### config.mk
export PLATFORM = asap7
export DESIGN_NAME = lm75_temp_monitor
export DESIGN_NICKNAME = d
export VERILOG_FILES = /design/src/rtl/lm75_mon_pkg.sv /design/src/rtl/moving_avg_pow2.sv /design/src/rtl/lm75_temp_monitor.sv
export SDC_FILE = /design/constraint.sdc
export NUM_CORES = 1
export LEC_CHECK = 0
export BUFFER_PORTS_ARGS = -buffer_cell BUFx2_ASAP7_75t_R
export CAP_MARGIN = 10
export CORE_MARGIN = 2.5
export CORE_UTILIZATION = 50
export CORNER = WC
export DETAILED_ROUTE_END_ITERATION = 8
export PLACE_DENSITY_LB_ADDON = 0.2
export SYNTH_ARGS = -nofsm -noshare
export SYNTH_HDL_FRONTEND = slang
export SYNTH_HIERARCHICAL = 1
export SYNTH_MINIMUM_KEEP_SIZE = 0
export SYNTH_SLANG_ARGS = --single-unit
### constraint.sdc
# times in ps, capacitances in fF
create_clock -name clk -period 880 [get_ports clk]
set_clock_uncertainty 10 [all_clocks]
set_input_delay 132 -clock clk [delete_from_list [all_inputs] [get_ports clk]]
set_output_delay 132 -clock clk [all_outputs]
set_load 1 [all_outputs]
### src/rtl/lm75_mon_pkg.sv
`default_nettype none
// ============================================================================
// Package     : lm75_mon_pkg
// Description : Shared definitions for the LM75 temperature monitor.
//               - FSM state encoding (IDLE / RUN / FAULT).
//               - Temperature width constant.
//               - Conversion of the raw LM75 register to signed 1/8 degC.
// Revision    : 1.0 - initial release
// ============================================================================
package lm75_mon_pkg;

    localparam int TEMP_W         = 16;
    localparam int LM75_LSB_SHIFT = 5;

    typedef enum logic [1:0] {
        ST_IDLE  = 2'd0,
        ST_RUN   = 2'd1,
        ST_FAULT = 2'd2
    } mon_state_t;

    // The 11-bit reading sits in [15:5]. An arithmetic shift sign-extends it
    // and leaves a signed value in 0.125 degC units.
    function automatic logic [TEMP_W-1:0] lm75_to_eighths(input logic [TEMP_W-1:0] raw);
        return TEMP_W'($signed(raw) >>> LM75_LSB_SHIFT);
    endfunction

endpackage : lm75_mon_pkg
`default_nettype wire

### src/rtl/moving_avg_pow2.sv
`default_nettype none
// ============================================================================
// Module      : moving_avg_pow2
// Description : Moving average over a 2^AVG_LOG2-deep window of signed samples.
//               Uses a ring buffer and a running sum, so each push costs one
//               subtract and one add.
// Ports       : clk       - clock
//               rst_n     - asynchronous reset, active low
//               i_preload - fill every ring entry with i_value and set the sum
//               i_push    - replace the oldest entry with i_value
//               i_value   - signed sample, 1/8 degC
//               o_avg     - floor(sum / 2^AVG_LOG2), signed
// Revision    : 1.0 - initial release
// ============================================================================
module moving_avg_pow2
    import lm75_mon_pkg::*;
#(
    parameter int AVG_LOG2 = 3
) (
    input  logic              clk,
    input  logic              rst_n,
    input  logic              i_preload,
    input  logic              i_push,
    input  logic [TEMP_W-1:0] i_value,
    output logic [TEMP_W-1:0] o_avg
);

    localparam int DEPTH = 1 << AVG_LOG2;
    // A sum of DEPTH values of TEMP_W bits needs AVG_LOG2 extra bits, so it
    // cannot overflow.
    localparam int SUM_W = TEMP_W + AVG_LOG2;
    localparam logic [AVG_LOG2-1:0] C_WP_ONE = AVG_LOG2'(1);

    logic [TEMP_W-1:0]       r_ring [DEPTH];
    logic [AVG_LOG2-1:0]     r_wp;
    logic signed [SUM_W-1:0] r_sum;

    logic signed [SUM_W-1:0] w_val_ext;
    logic signed [SUM_W-1:0] w_old_ext;

    assign w_val_ext = {{AVG_LOG2{i_value[TEMP_W-1]}}, i_value};
    assign w_old_ext = {{AVG_LOG2{r_ring[r_wp][TEMP_W-1]}}, r_ring[r_wp]};

    // The arithmetic shift rounds toward minus infinity.
    assign o_avg = TEMP_W'(r_sum >>> AVG_LOG2);

    always_ff @(posedge clk or negedge rst_n) begin
        if (!rst_n) begin
            r_sum <= '0;
            r_wp  <= '0;
            for (int i = 0; i < DEPTH; i++) begin
                r_ring[i] <= '0;
            end
        end else if (i_preload) begin
            r_sum <= w_val_ext <<< AVG_LOG2;
            r_wp  <= '0;
            for (int i = 0; i < DEPTH; i++) begin
                r_ring[i] <= i_value;
            end
        end else if (i_push) begin
            r_sum        <= r_sum - w_old_ext + w_val_ext;
            r_ring[r_wp] <= i_value;
            r_wp         <= r_wp + C_WP_ONE;
        end
    end

endmodule : moving_avg_pow2
`default_nettype wire

### src/rtl/lm75_temp_monitor.sv
`default_nettype none
// ============================================================================
// Module      : lm75_temp_monitor
// Description : Samples the LM75 reading at a fixed rate and converts it to
//               signed 1/8 degC. It smooths the readings, raises a hysteretic
//               over-temperature alarm and flags a sensor fault when valid
//               data stops arriving.
// Config      : LM75_MINMAX_EN - adds min/max tracking of the averaged value
//               (ports minmax_clr, temp_min, temp_max).
// Ports       : clk, rst_n       - clock, asynchronous active-low reset
//               lm75_temp        - raw LM75 register ([15:5] signed temp)
//               lm75_valid       - level: last bus transaction error-free
//               temp_avg         - averaged temperature, signed 1/8 degC
//               temp_avg_valid   - temp_avg holds a real average (RUN)
//               over_temp        - hysteretic alarm, forced high in FAULT
//               sensor_fault     - FAULT_COUNT consecutive invalid ticks
// Latency     : a sample is taken on tick cycle T. temp_avg and
//               temp_avg_valid change at T+2 and over_temp at T+3.
// Revision    : 1.0 - initial release
// ============================================================================
module lm75_temp_monitor
    import lm75_mon_pkg::*;
#(
    parameter int SAMPLE_DIV  = 2700000,
    parameter int AVG_LOG2    = 3,
    parameter int TEMP_HIGH   = 640,
    parameter int TEMP_HYST   = 40,
    parameter int FAULT_COUNT = 4
) (
    input  logic              clk,
    input  logic              rst_n,
    input  logic [TEMP_W-1:0] lm75_temp,
    input  logic              lm75_valid,
    output logic [TEMP_W-1:0] temp_avg,
    output logic              temp_avg_valid,
    output logic              over_temp,
    output logic              sensor_fault
`ifdef LM75_MINMAX_EN
    ,
    input  logic              minmax_clr,
    output logic [TEMP_W-1:0] temp_min,
    output logic [TEMP_W-1:0] temp_max
`endif
);

    localparam int CNT_W  = (SAMPLE_DIV > 1) ? $clog2(SAMPLE_DIV) : 1;
    localparam int MISS_W = $clog2(FAULT_COUNT + 1);

    localparam logic [CNT_W-1:0]  C_CNT_LAST   = CNT_W'(SAMPLE_DIV - 1);
    localparam logic [CNT_W-1:0]  C_CNT_ONE    = CNT_W'(1);
    localparam logic [MISS_W-1:0] C_MISS_LIMIT = MISS_W'(FAULT_COUNT);
    localparam logic [MISS_W-1:0] C_MISS_ONE   = MISS_W'(1);
    // Widen to 17 bits so the threshold arithmetic cannot wrap.
    localparam logic signed [TEMP_W:0] C_SET = (TEMP_W+1)'(TEMP_HIGH);
    localparam logic signed [TEMP_W:0] C_CLR = (TEMP_W+1)'(TEMP_HIGH - TEMP_HYST);

    // ------------------------------------------------------------------
    // Sample tick and stage-1 capture
    // ------------------------------------------------------------------
    logic [CNT_W-1:0]  r_cnt;
    logic              w_tick;
    logic              r_tick1;
    logic              r_valid1;
    logic [TEMP_W-1:0] r_raw1;

    assign w_tick = (r_cnt == C_CNT_LAST);

    always_ff @(posedge clk or negedge rst_n) begin
        if (!rst_n) begin
            r_cnt    <= '0;
            r_tick1  <= 1'b0;
            r_valid1 <= 1'b0;
            r_raw1   <= '0;
        end else begin
            r_cnt   <= w_tick ? '0 : r_cnt + C_CNT_ONE;
            r_tick1 <= w_tick;
            // Input changes between ticks are ignored.
            if (w_tick) begin
                r_valid1 <= lm75_valid;
                r_raw1   <= lm75_temp;
            end
        end
    end

    // ------------------------------------------------------------------
    // Control FSM and miss counter
    // ------------------------------------------------------------------
    mon_state_t        r_state;
    mon_state_t        w_state_nxt;
    logic [MISS_W-1:0] r_miss;
    logic [MISS_W-1:0] w_miss_nxt;
    logic              w_preload;
    logic              w_push;
    logic              r_avg_upd;

    always_ff @(posedge clk or negedge rst_n) begin
        if (!rst_n) begin
            r_state   <= ST_IDLE;
            r_miss    <= '0;
            r_avg_upd <= 1'b0;
        end else begin
            r_state   <= w_state_nxt;
            r_miss    <= w_miss_nxt;
            r_avg_upd <= w_preload | w_push;
        end
    end

    always_comb begin
        w_state_nxt = r_state;
        w_miss_nxt  = r_miss;
        w_preload   = 1'b0;
        w_push      = 1'b0;
        if (r_tick1) begin
            if (r_valid1) begin
                w_miss_nxt = '0;
                if (r_state == ST_RUN) begin
                    w_push = 1'b1;
                end else begin
                    // From IDLE or FAULT the window restarts full of the
                    // new sample, so the first average is meaningful.
                    w_preload   = 1'b1;
                    w_state_nxt = ST_RUN;
                end
            end else begin
                if (r_miss != C_MISS_LIMIT) begin
                    w_miss_nxt = r_miss + C_MISS_ONE;
                end
                if (w_miss_nxt == C_MISS_LIMIT) begin
                    w_state_nxt = ST_FAULT;
                end
            end
        end
    end

    // ------------------------------------------------------------------
    // Averaging
    // ------------------------------------------------------------------
    moving_avg_pow2 #(
        .AVG_LOG2 (AVG_LOG2)
    ) u_avg (
        .clk       (clk),
        .rst_n     (rst_n),
        .i_preload (w_preload),
        .i_push    (w_push),
        .i_value   (lm75_to_eighths(r_raw1)),
        .o_avg     (temp_avg)
    );

    assign temp_avg_valid = (r_state == ST_RUN);
    assign sensor_fault   = (r_state == ST_FAULT);

    // ------------------------------------------------------------------
    // Over-temperature alarm
    // ------------------------------------------------------------------
    logic                     r_over;
    logic signed [TEMP_W:0]   w_avg_ext;

    assign w_avg_ext = {temp_avg[TEMP_W-1], temp_avg};
    assign over_temp = r_over;

    always_ff @(posedge clk or negedge rst_n) begin
        if (!rst_n) begin
            r_over <= 1'b0;
        end else if (w_state_nxt == ST_FAULT) begin
            // Fail-safe: with no trustworthy reading, assume hot.
            r_over <= 1'b1;
        end else if (r_avg_upd) begin
            if (w_avg_ext >= C_SET) begin
                r_over <= 1'b1;
            end else if (w_avg_ext < C_CLR) begin
                r_over <= 1'b0;
            end
        end
    end

`ifdef LM75_MINMAX_EN
    // ------------------------------------------------------------------
    // Min / max of the averaged temperature
    // ------------------------------------------------------------------
    logic r_mm_first;

    always_ff @(posedge clk or negedge rst_n) begin
        if (!rst_n) begin
            r_mm_first <= 1'b1;
            temp_min   <= '0;
            temp_max   <= '0;
        end else if (r_avg_upd) begin
            // A coinciding clear loads the updated value as well.
            r_mm_first <= 1'b0;
            if (r_mm_first || minmax_clr) begin
                temp_min <= temp_avg;
                temp_max <= temp_avg;
            end else begin
                if ($signed(temp_avg) < $signed(temp_min)) temp_min <= temp_avg;
                if ($signed(temp_avg) > $signed(temp_max)) temp_max <= temp_avg;
            end
        end else if (minmax_clr) begin
            r_mm_first <= 1'b1;
            temp_min   <= temp_avg;
            temp_max   <= temp_avg;
        end else if (w_state_nxt == ST_FAULT) begin
            r_mm_first <= 1'b1;
        end
    end
`endif

endmodule : lm75_temp_monitor
`default_nettype wire

==> flow_metrics.py, run 1 <==
metrics = {
    "clocking": {
        "cts_htree_levels": 4,
        "clockBufferDepth": 2,
        "clkSinkCount": 192,
        "cts_tree": "done",
        "numCtsBuffers": 17,
        "cts-root-buf": "BUFx4",
        "clk_pin_slew_worst_paths_ps": 30,
        "cts_hold_buf": 0,
        "insertion_delay_ps": 132,
    },
    "sta": {
        "maxSlewHeadroom": 0.2178,
        "post-route-min-period_ps": 871.3,
        "fin_tns_setup_ps": 0,
        "hold_ws_ps": 13.94,
        "setup_slack_ps": 8.722,
        "worstMarginPinSlew_ps": 250.3,
        "timing.final.crit_share": 0.9901,
        "slew_violations": 0,
        "max_freq_mhz": 1148,
        "rsz0062_at_grt": "yes",
        "hold_viol_final": 0,
        "setup_viol": 0,
    },
    "critical_path": {
        "crit_type": "reg -> reg",
        "critPathArrivalTime_ps": 958,
        "rr_worst_depth": 17,
        "crit_fanout": 7,
        "start_kind": "flop",
        "end_kind": "flop",
        "cp.required_ps": 966,
    },
    "status": {
        "status": "complete, no violations",
    },
    "power": {
        "pwr-share-clk": 0.573,
        "p_leak_nw": 2476,
        "comb_power_share": 0.041,
        "p_per_area_nw_per_um2": 1527,
        "p_total_mw": 0.2840,
        "p_int_mw": 0.1845,
        "vdd_drop_max_mv": 0.9502,
        "seq_power_share": 0.387,
        "switching_share": 0.3415,
        "p_switching_mw": 0.09696,
    },
    "grt": {
        "grtUsageTotal": 0.07389,
        "grt_overflow": 0,
        "grt_max_degree": 90,
        "grt_pass1_wl_um": 5097,
        "grt_pass1_vias": 9686,
    },
    "place": {
        "postPlaceCellArea_um2": 176.3,
        "dp_cells": 1496,
        "preCtsSetupSlack_ps": -79.30,
        "hpwlAfterDp_um": 2132,
        "numPortBuffers": 32,
        "gp_congestion": 0.5570,
    },
    "synth": {
        "synthDistinctLibCells": 38,
        "synth_area_per_cell_um2": 0.1400,
        "yosysSeqAreaShare": 0.4479,
        "synth_ff_type": "DFFASRHQNx1",
        "synth_seq_cells": 192,
        "synth_area_um2": 162.5,
        "ys_warn_count": 33,
        "syn_inst": 1161,
        "async_reset_ff_frac": 1.000,
    },
    "drt": {
        "route.detailed.drc": 0,
        "via_per_inst": 7.021,
        "drt_first_pass_iters": 4,
        "ant_nets": 0,
        "routed_wl_um": 3256,
        "wire_per_inst_um": 2.087,
        "vias": 10950,
        "drtIter0Drc": 312,
    },
    "floorplanning": {
        "core_area_um2": 320.4,
        "io_pins": 38,
        "num_rows": 66,
        "die_area_um2": 530.2,
        "start_util": 0.5071,
        "die_h_um": 23.03,
        "die_x_um": 23.03,
    },
    "final_layout": {
        "final_core_util": 0.5804,
        "num_antenna_cells": 0,
        "layout.cells.non_filler": 1560,
        "layout-drive-gt1-share": 0.2920,
        "n_fill_cell": 1659,
        "syn_to_final_growth_pct": 14.46,
        "final_area_um2": 186.0,
        "nets": 1452,
    },
    "worst_hold_path": {
        "hold_path_class": "in -> async",
    },
    "flow_run": {
        "maxCapViolCount": 0,
    },
}
[sequential cells by signal, summed over array words and instances (netlist names)]
register      flops
r_valid1          1
u_avg/r_wp        3
r_state           2
r_raw1           11
r_tick1           1
u_avg/r_ring    128
over_temp         1
r_cnt            22
r_avg_upd         1
u_avg/r_sum      19
r_miss            3
[cell type report]
type | count | area [µm²] | area share
multi-input combinational | 749 | 77.14 | 0.4148
sequential | 192 | 72.78 | 0.3913
timing repair buffer | 140 | 12.09 | 0.06498
tie | 192 | 8.398 | 0.04515
inverter | 123 | 5.511 | 0.02963
tap | 132 | 3.849 | 0.02069
clock buffer | 17 | 3.368 | 0.01811
clock inverter | 15 | 2.858 | 0.01536
[placed cells by master, fill, tap and decap left out, drive strengths merged]
cell / netlist / layout
AND4: 5 / 5
OR5: 4 / 4
FA: 18 / 18
AND3: 17 / 17
INV: 123 / 133
XNOR2: 15 / 15
XOR2: 36 / 36
OR3: 31 / 31
AO21: 177 / 177
NOR2: 134 / 134
BUF: 95 / 157
OR4: 5 / 5
NOR3: 1 / 1
AO32: 4 / 4
OA211: 55 / 55
NAND3: 1 / 1
AO31: 1 / 1
DFFASRHQN: 192 / 192
AND2: 42 / 42
OR2: 33 / 33
OA21: 36 / 36
NAND2: 74 / 74
AOI221: 4 / 4
AOI211: 1 / 1
AOI21: 8 / 8
CKINVDC: 0 / 5
TIEHI: 2 / 192
MAJ: 16 / 16
OAI21: 21 / 21
AO221: 10 / 10
[worst max-delay path, cell delays in order (launching register included)]
cell	delay (ps)
DFFASRHQNx1	96
BUFx6f	40
INVx5	16
BUFx12f	29
BUFx3	28
OA211x2	51
OR3x1	49
OA21x2	34
FAx1	109
XOR2x2	60
BUFx3	31
AO32x1	44
OR2x2	35
AO21x1	43
AO21x1	41
AO21x1	35
XOR2x2	48
AO221x1	35
[path summary, 6_finish.rpt]
check	endpoint	from	slack, ps
min in group clk	r_raw1[13]	lm75_temp[13]	21
max reg2reg	u_avg/r_sum[16]	u_avg/r_wp[1]	9
max	u_avg/r_sum[16]	u_avg/r_wp[1]	9
max in group asynchronous	u_avg/r_ring[66]	rst_n	633
min reg2reg	r_state[0]	r_state[0]	78
min	over_temp	rst_n	14
[Yosys cell counts (2+ instances only)]
master / number / area, µm²
AOI21x1: 8 / 0.9331
MAJx2: 16 / 2.100
XNOR2x2: 14 / 2.245
OR4x1: 4 / 0.4082
FAx1: 18 / 3.674
OA21x2: 36 / 3.674
INVx1: 122 / 5.336
NOR2x1: 134 / 11.72
AO32x1: 4 / 0.4666
BUFx3: 2 / 0.1750
AOI221x1: 4 / 0.8165
TIEHIx1: 2 / 0.08748
BUFx2: 91 / 6.634
NAND2x1: 73 / 6.386
XOR2x1: 3 / 0.5249
OR3x1: 31 / 2.712
OR2x2: 33 / 2.887
DFFASRHQNx1: 192 / 72.78
OA211x2: 55 / 6.415
AO21x1: 177 / 15.48
OAI21x1: 21 / 2.449
AND3x1: 16 / 1.400
AND4x1: 5 / 0.5103
AO221x1: 10 / 1.458
OR5x1: 4 / 0.4666
XOR2x2: 33 / 5.293
AND2x2: 42 / 3.674
[routing by layer]
metal	wire length [µm]	part of all wire	vias to the layer above	track usage
M2	1343	0.41	6310	0.1839
M3	1607	0.49	563	0.1473
M5	33	0.010	0	0.01123
M1	-	-	4056	-
M7	0	0	-	0
M4	272	0.084	24	0.01672
M6	0	0	0	0
[what timing repair did]
action / 4_1_cts / 5_1_grt
setup buffers: 9 / 20
setup endpoints to repair: 15 / 7
cloned: 2 / 2
endpoints found under the hold margin: 0 / 0
pin swaps: 9 / 22
gates resized for setup: 9 / 13
[power groups by stage]
stage | sequential [mW] | clock [mW] | combinational (mW)
2_1_floorplan | 0.113 | 0 | 0.00638
3_3_place_gp | 0.113 | 0 | 0.0113
5_1_grt | 0.110 | 0.171 | 0.0126
4_1_cts | 0.110 | 0.165 | 0.0114
3_5_place_dp | 0.113 | 0 | 0.0113
6_report | 0.110 | 0.163 | 0.0116
[kinds of logic after synthesis]
family / Yosys count / share of synthesized area
xor gates and xnor gates: 51 / 0.05070
AOI/OAI and AO/OA: 317 / 0.1976
and+or+nand+nor: 347 / 0.1899
other: 2 / 0.0005384
DFF: 192 / 0.4479
adders and majority gates: 34 / 0.03553
buffers and inverters: 218 / 0.07788
(Power assumes the default switching activity.)
==> inputs of run 2 (changes only) <==
--- a/config.mk
+++ b/config.mk
@@ -7,10 +7,12 @@
 export LEC_CHECK = 0
 export BUFFER_PORTS_ARGS = -buffer_cell BUFx2_ASAP7_75t_R
 export CAP_MARGIN = 10
+export CORE_ASPECT_RATIO = 0.9
 export CORE_MARGIN = 2.5
-export CORE_UTILIZATION = 50
+export CORE_UTILIZATION = 45
 export CORNER = WC
 export DETAILED_ROUTE_END_ITERATION = 8
+export HOLD_SLACK_MARGIN = 8.0
 export PLACE_DENSITY_LB_ADDON = 0.2
 export SYNTH_ARGS = -nofsm -noshare
 export SYNTH_HDL_FRONTEND = slang
==> flow_metrics.py, run 2 (same netlist as run 1, synthesis figures left out) <==
metrics = {
    "clocking": {
        "cts-root-buf": "BUFx4",
        "insertion_delay_ps": 130,
        "cts_tree": "done",
        "clockBufferDepth": 2,
        "clk_pin_slew_worst_paths_ps": 29,
        "clkSinkCount": 192,
        "numCtsBuffers": 17,
        "cts_htree_levels": 4,
    },
    "sta": {
        "rsz0062_at_grt": "yes",
        "timing.final.crit_share": 0.9804,
        "hold_viol_final": 0,
        "setup_slack_ps": 17.25,
        "slew_violations": 0,
        "maxSlewHeadroom": 0.1712,
        "fin_tns_setup_ps": 0,
        "worstMarginPinSlew_ps": 265.2,
        "max_freq_mhz": 1159,
        "post-route-min-period_ps": 862.8,
        "setup_viol": 0,
    },
    "critical_path": {
        "crit_fanout": 40,
        "start_kind": "flop",
        "critPathArrivalTime_ps": 948,
        "end_kind": "flop",
        "cp.required_ps": 966,
        "crit_type": "reg -> reg",
    },
    "final_layout": {
        "syn_to_final_growth_pct": 13.12,
        "n_fill_cell": 1882,
        "reg_top3": "u_avg/r_ring x128, r_cnt x22, u_avg/r_sum x19",
        "regMostFlops": "u_avg/r_ring",
        "nets": 1437,
        "largest_reg_flops": 128,
        "layout.cells.non_filler": 1545,
        "final_cell_mix": "DFFASRHQNx1, TIEHIx1, AO21x1",
        "final_area_um2": 183.8,
        "num_antenna_cells": 0,
        "layout-drive-gt1-share": 0.2845,
    },
    "place": {
        "dp_cells": 1498,
        "postPlaceCellArea_um2": 176.6,
        "gp_congestion": 0.5534,
        "numPortBuffers": 32,
        "hpwlAfterDp_um": 2202,
        "preCtsSetupSlack_ps": -28.51,
    },
    "power": {
        "p_leak_nw": 2438,
        "p_per_area_nw_per_um2": 1513,
        "vdd_drop_max_mv": 0.7662,
    },
    "drt": {
        "route.detailed.drc": 0,
        "ant_nets": 0,
        "wire_per_inst_um": 2.109,
        "drtIter0Drc": 244,
        "via_per_inst": 7.058,
        "vias": 10900,
        "routed_wl_um": 3259,
        "drt_first_pass_iters": 4,
    },
    "flow_run": {
        "maxCapViolCount": 0,
    },
    "floorplanning": {
        "core_area_um2": 356.0,
        "io_pins": 38,
        "die_x_um": 25.03,
        "num_rows": 66,
        "start_util": 0.4564,
        "die_h_um": 23.03,
        "die_area_um2": 576.4,
    },
    "status": {
        "status": "complete, no violations",
    },
    "grt": {
        "grt_overflow": 0,
        "grt_max_degree": 85,
        "grt_pass1_wl_um": 5117,
        "grt_pass1_vias": 9598,
        "grtUsageTotal": 0.06896,
    },
    "worst_hold_path": {
        "hold_path_class": "in -> reg",
    },
}
==> run 2: what timing repair did <==
action / 4_1_cts / 5_1_grt
hold buffers: 0 / 1
endpoints found under the hold margin: 0 / 4
resized for setup: 0 / 16
pin swaps: 3 / 8
endpoints found under the setup margin: 9 / 11
setup buffers: 3 / 11
==> run 2: worst paths after layout <==
path                          startpoint               end  slack, ps  depth (start not counted)
max                        u_avg/r_wp[0]   u_avg/r_sum[16]         17                         14
min                         lm75_temp[5]         r_raw1[5]         24                          2
max reg2reg                u_avg/r_wp[0]   u_avg/r_sum[16]         17                         14
min reg2reg                   r_state[0]        r_state[0]         76                          1
max in group asynchronous          rst_n  u_avg/r_ring[72]        565                          3
min in group asynchronous          rst_n   u_avg/r_sum[18]         34                          2
==> run 2: critical path: stages, from the launching register on <==
cell         delay [ps]
DFFASRHQNx1         103
BUFx8                73
BUFx2                52
OA211x2              49
OR3x1                47
OA21x2               35
FAx1                104
MAJx2                64
AO32x1               46
OR2x2                35
AO21x1               43
AO21x1               41
AO21x1               35
XOR2x2               48
AO221x1              36
==> run 2: final cells by class <==
class | instances | area [µm²] | area share
Timing Repair Buffer | 125 | 10.86 | 0.05909
Tie cell | 192 | 8.398 | 0.04569
Tap cell | 132 | 3.849 | 0.02094
Clock inverter | 11 | 1.137 | 0.006187
Sequential cell | 192 | 72.78 | 0.3960
Multi-Input combinational cell | 749 | 77.14 | 0.4197
Clock buffer | 21 | 4.126 | 0.02245
Inverter | 123 | 5.511 | 0.02998
==> run 2: report_power, final <==
part / internal, mW / switching (mW)
Sequential: 0.110 / 0
Combinational: 0.000926 / 0.00870
Clock: 0.0808 / 0.0757
Total: 0.191 / 0.0844
==> run 2: metrics by stage <==
stage                     power, mW  utilization  hold slack, ps
after floorplan              0.1193            -           73.36
after global placement       0.1243       0.4959           76.02
after detailed placement     0.1243       0.4959           76.66
after CTS                    0.2801       0.5115           12.31
after global routing         0.2883       0.5163           12.02
final                        0.2781       0.5163           23.86
==> run 2: metal layers <==
metal  global-route usage  routed length [µm]  up-vias
M7                      0                   0        -
M2                 0.1766                1360     6266
M6                      0                   0        0
M3                 0.1324                1559      573
M1                      -                   -     4028
M5                0.01050                  34        0
M4                0.01659                 305       37
==> inputs of run 3 (changes only) <==
--- a/config.mk
+++ b/config.mk
@@ -13,7 +13,9 @@
 export CORNER = WC
 export DETAILED_ROUTE_END_ITERATION = 8
 export HOLD_SLACK_MARGIN = 8.0
+export MAX_ROUTING_LAYER = M5
 export PLACE_DENSITY_LB_ADDON = 0.2
+export SLEW_MARGIN = 20
 export SYNTH_ARGS = -nofsm -noshare
 export SYNTH_HDL_FRONTEND = slang
 export SYNTH_HIERARCHICAL = 1
==> constraint.sdc (replaced) <==
# times in ps, capacitances in fF
create_clock -name clk -period 1073 [get_ports clk]
set_clock_uncertainty 10 [all_clocks]
set_input_delay 160.95 -clock clk [delete_from_list [all_inputs] [get_ports clk]]
set_output_delay 160.95 -clock clk [all_outputs]
set_load 1 [all_outputs]
==> flow_metrics.py, run 3 (same netlist as run 1, synthesis figures left out) <==
metrics = {
    "clocking": {
        "cts_tree": "done",
        "numCtsBuffers": 17,
        "ctsResizeCount": 0,
        "clkSinkCount": 192,
        "cts_htree_levels": 4,
        "cts-root-buf": "BUFx4",
        "clk_pin_slew_worst_paths_ps": 26,
        "clockBufferDepth": 2,
        "insertion_delay_ps": 129,
        "cts_hold_buf": 0,
        "cts_post_setup_buffers_inserted": 0,
    },
    "critical_path": {
        "critPathArrivalTime_ps": 1109,
        "start_kind": "flop",
        "rrSetupSlack_ps": 51,
        "crit_fanout": 39,
        "cp.required_ps": 1160,
        "end_kind": "flop",
        "crit_type": "reg -> reg",
    },
    "floorplanning": {
        "die_x_um": 25.03,
        "io_pins": 38,
        "start_util": 0.4564,
        "num_rows": 66,
        "die_h_um": 23.03,
        "die_area_um2": 576.4,
        "core_area_um2": 356.0,
    },
    "final_layout": {
        "final_cell_mix": "DFFASRHQNx1, TIEHIx1, AO21x1",
        "layout-drive-gt1-share": 0.2487,
        "n_fill_cell": 1875,
        "regMostFlops": "u_avg/r_ring",
        "syn_to_final_growth_pct": 10.09,
        "final_area_um2": 178.9,
        "final_core_util": 0.5025,
        "nets": 1375,
        "num_antenna_cells": 0,
        "reg_top3": "u_avg/r_ring x128, r_cnt x22, u_avg/r_sum x19",
        "largest_reg_flops": 128,
        "layout.cells.non_filler": 1479,
    },
    "sta": {
        "slew_violations": 0,
        "hold_ws_ps": 31.08,
        "worstMarginPinSlew_ps": 236.5,
        "fin_tns_setup_ps": 0,
        "hold_viol_final": 0,
        "setup_viol": 0,
        "post-route-min-period_ps": 1022,
        "rsz0062_at_grt": "no",
        "maxSlewHeadroom": 0.2609,
        "timing.final.crit_share": 0.9521,
        "setup_slack_ps": 51.39,
        "max_freq_mhz": 978.8,
    },
    "drt": {
        "routed_wl_um": 3167,
        "drt_first_pass_iters": 3,
        "drtIter0Drc": 247,
        "ant_nets": 0,
        "vias": 10510,
        "wire_per_inst_um": 2.141,
        "route.detailed.drc": 0,
        "via_per_inst": 7.103,
    },
    "place": {
        "postPlaceCellArea_um2": 171.6,
        "dp_cells": 1439,
        "gp_congestion": 0.5953,
        "preCtsSetupSlack_ps": 64.83,
        "numPortBuffers": 32,
        "hpwlAfterDp_um": 2068,
    },
    "grt": {
        "grt_overflow": 0,
        "grt_pass1_wl_um": 5026,
        "grt_pass1_vias": 9377,
        "grt_max_degree": 75,
        "grtUsageTotal": 0.08779,
    },
    "power": {
        "vdd_drop_max_mv": 1.043,
        "p_leak_nw": 2324,
        "p_per_area_nw_per_um2": 1290,
        "p_total_mw": 0.2307,
    },
    "worst_hold_path": {
        "hold_path_class": "in -> async",
    },
    "flow_run": {
        "maxCapViolCount": 0,
    },
    "status": {
        "status": "complete, no violations",
    },
}
-- run 3: final timing paths --
| kind | to | depth (start not counted) | start |
|---|---|---|---|
| worst max register to register | u_avg/r_sum[18] | 15 | u_avg/r_wp[0] |
| worst min-delay path | over_temp | 1 | rst_n |
| min in group clk | r_raw1[8] | 2 | lm75_temp[8] |
| worst max-delay path | u_avg/r_sum[18] | 15 | u_avg/r_wp[0] |
| worst min register to register | r_state[0] | 1 | r_state[0] |
| max in group asynchronous | u_avg/r_ring[117] | 4 | rst_n |
-- run 3: area by class of cell --
type / count / area, µm² / share of cell area
clock buffers: 25 / 4.782 / 0.02673
clock inverters: 3 / 0.2333 / 0.001304
inverters: 123 / 5.468 / 0.03056
multi-input cells: 749 / 77.08 / 0.4309
flip-flops and latches: 192 / 72.78 / 0.4068
well taps: 132 / 3.849 / 0.02152
tie cells: 192 / 8.398 / 0.04694
repair buffers: 63 / 6.299 / 0.03521
-- run 3: worst max-delay path, stage by stage, from the launching register on --
cell         delay [ps]
DFFASRHQNx1         148
BUFx5               102
NAND2x1              23
OA211x2              61
OR3x1                50
NAND2x1              37
INVx1                37
FAx1                150
MAJx2                83
MAJx2                44
AO21x1               36
MAJx2                42
AO21x1               35
XNOR2x2              48
AO21x1               33
AO31x2               32
-- run 3: routing by layer --
layer	wire, µm	global-route usage	up-vias
M1	-	-	3896
M2	1357	0.1688	6121
M3	1523	0.1305	453
M4	245	0.01666	36
M5	40	0.01297	0
M6	0	-	0
M7	0	-	-
-- run 3: where the power goes --
| part | leakage (nW) | switching, mW | internal (mW) | total, mW |
|---|---|---|---|---|
| logic | 1880 | 0.00718 | 0.00126 | 0.0103 |
| clock network | 101 | 0.0575 | 0.0725 | 0.130 |
| registers | 347 | 0 | 0.0900 | 0.0903 |
| total | 2320 | 0.0646 | 0.164 | 0.231 |
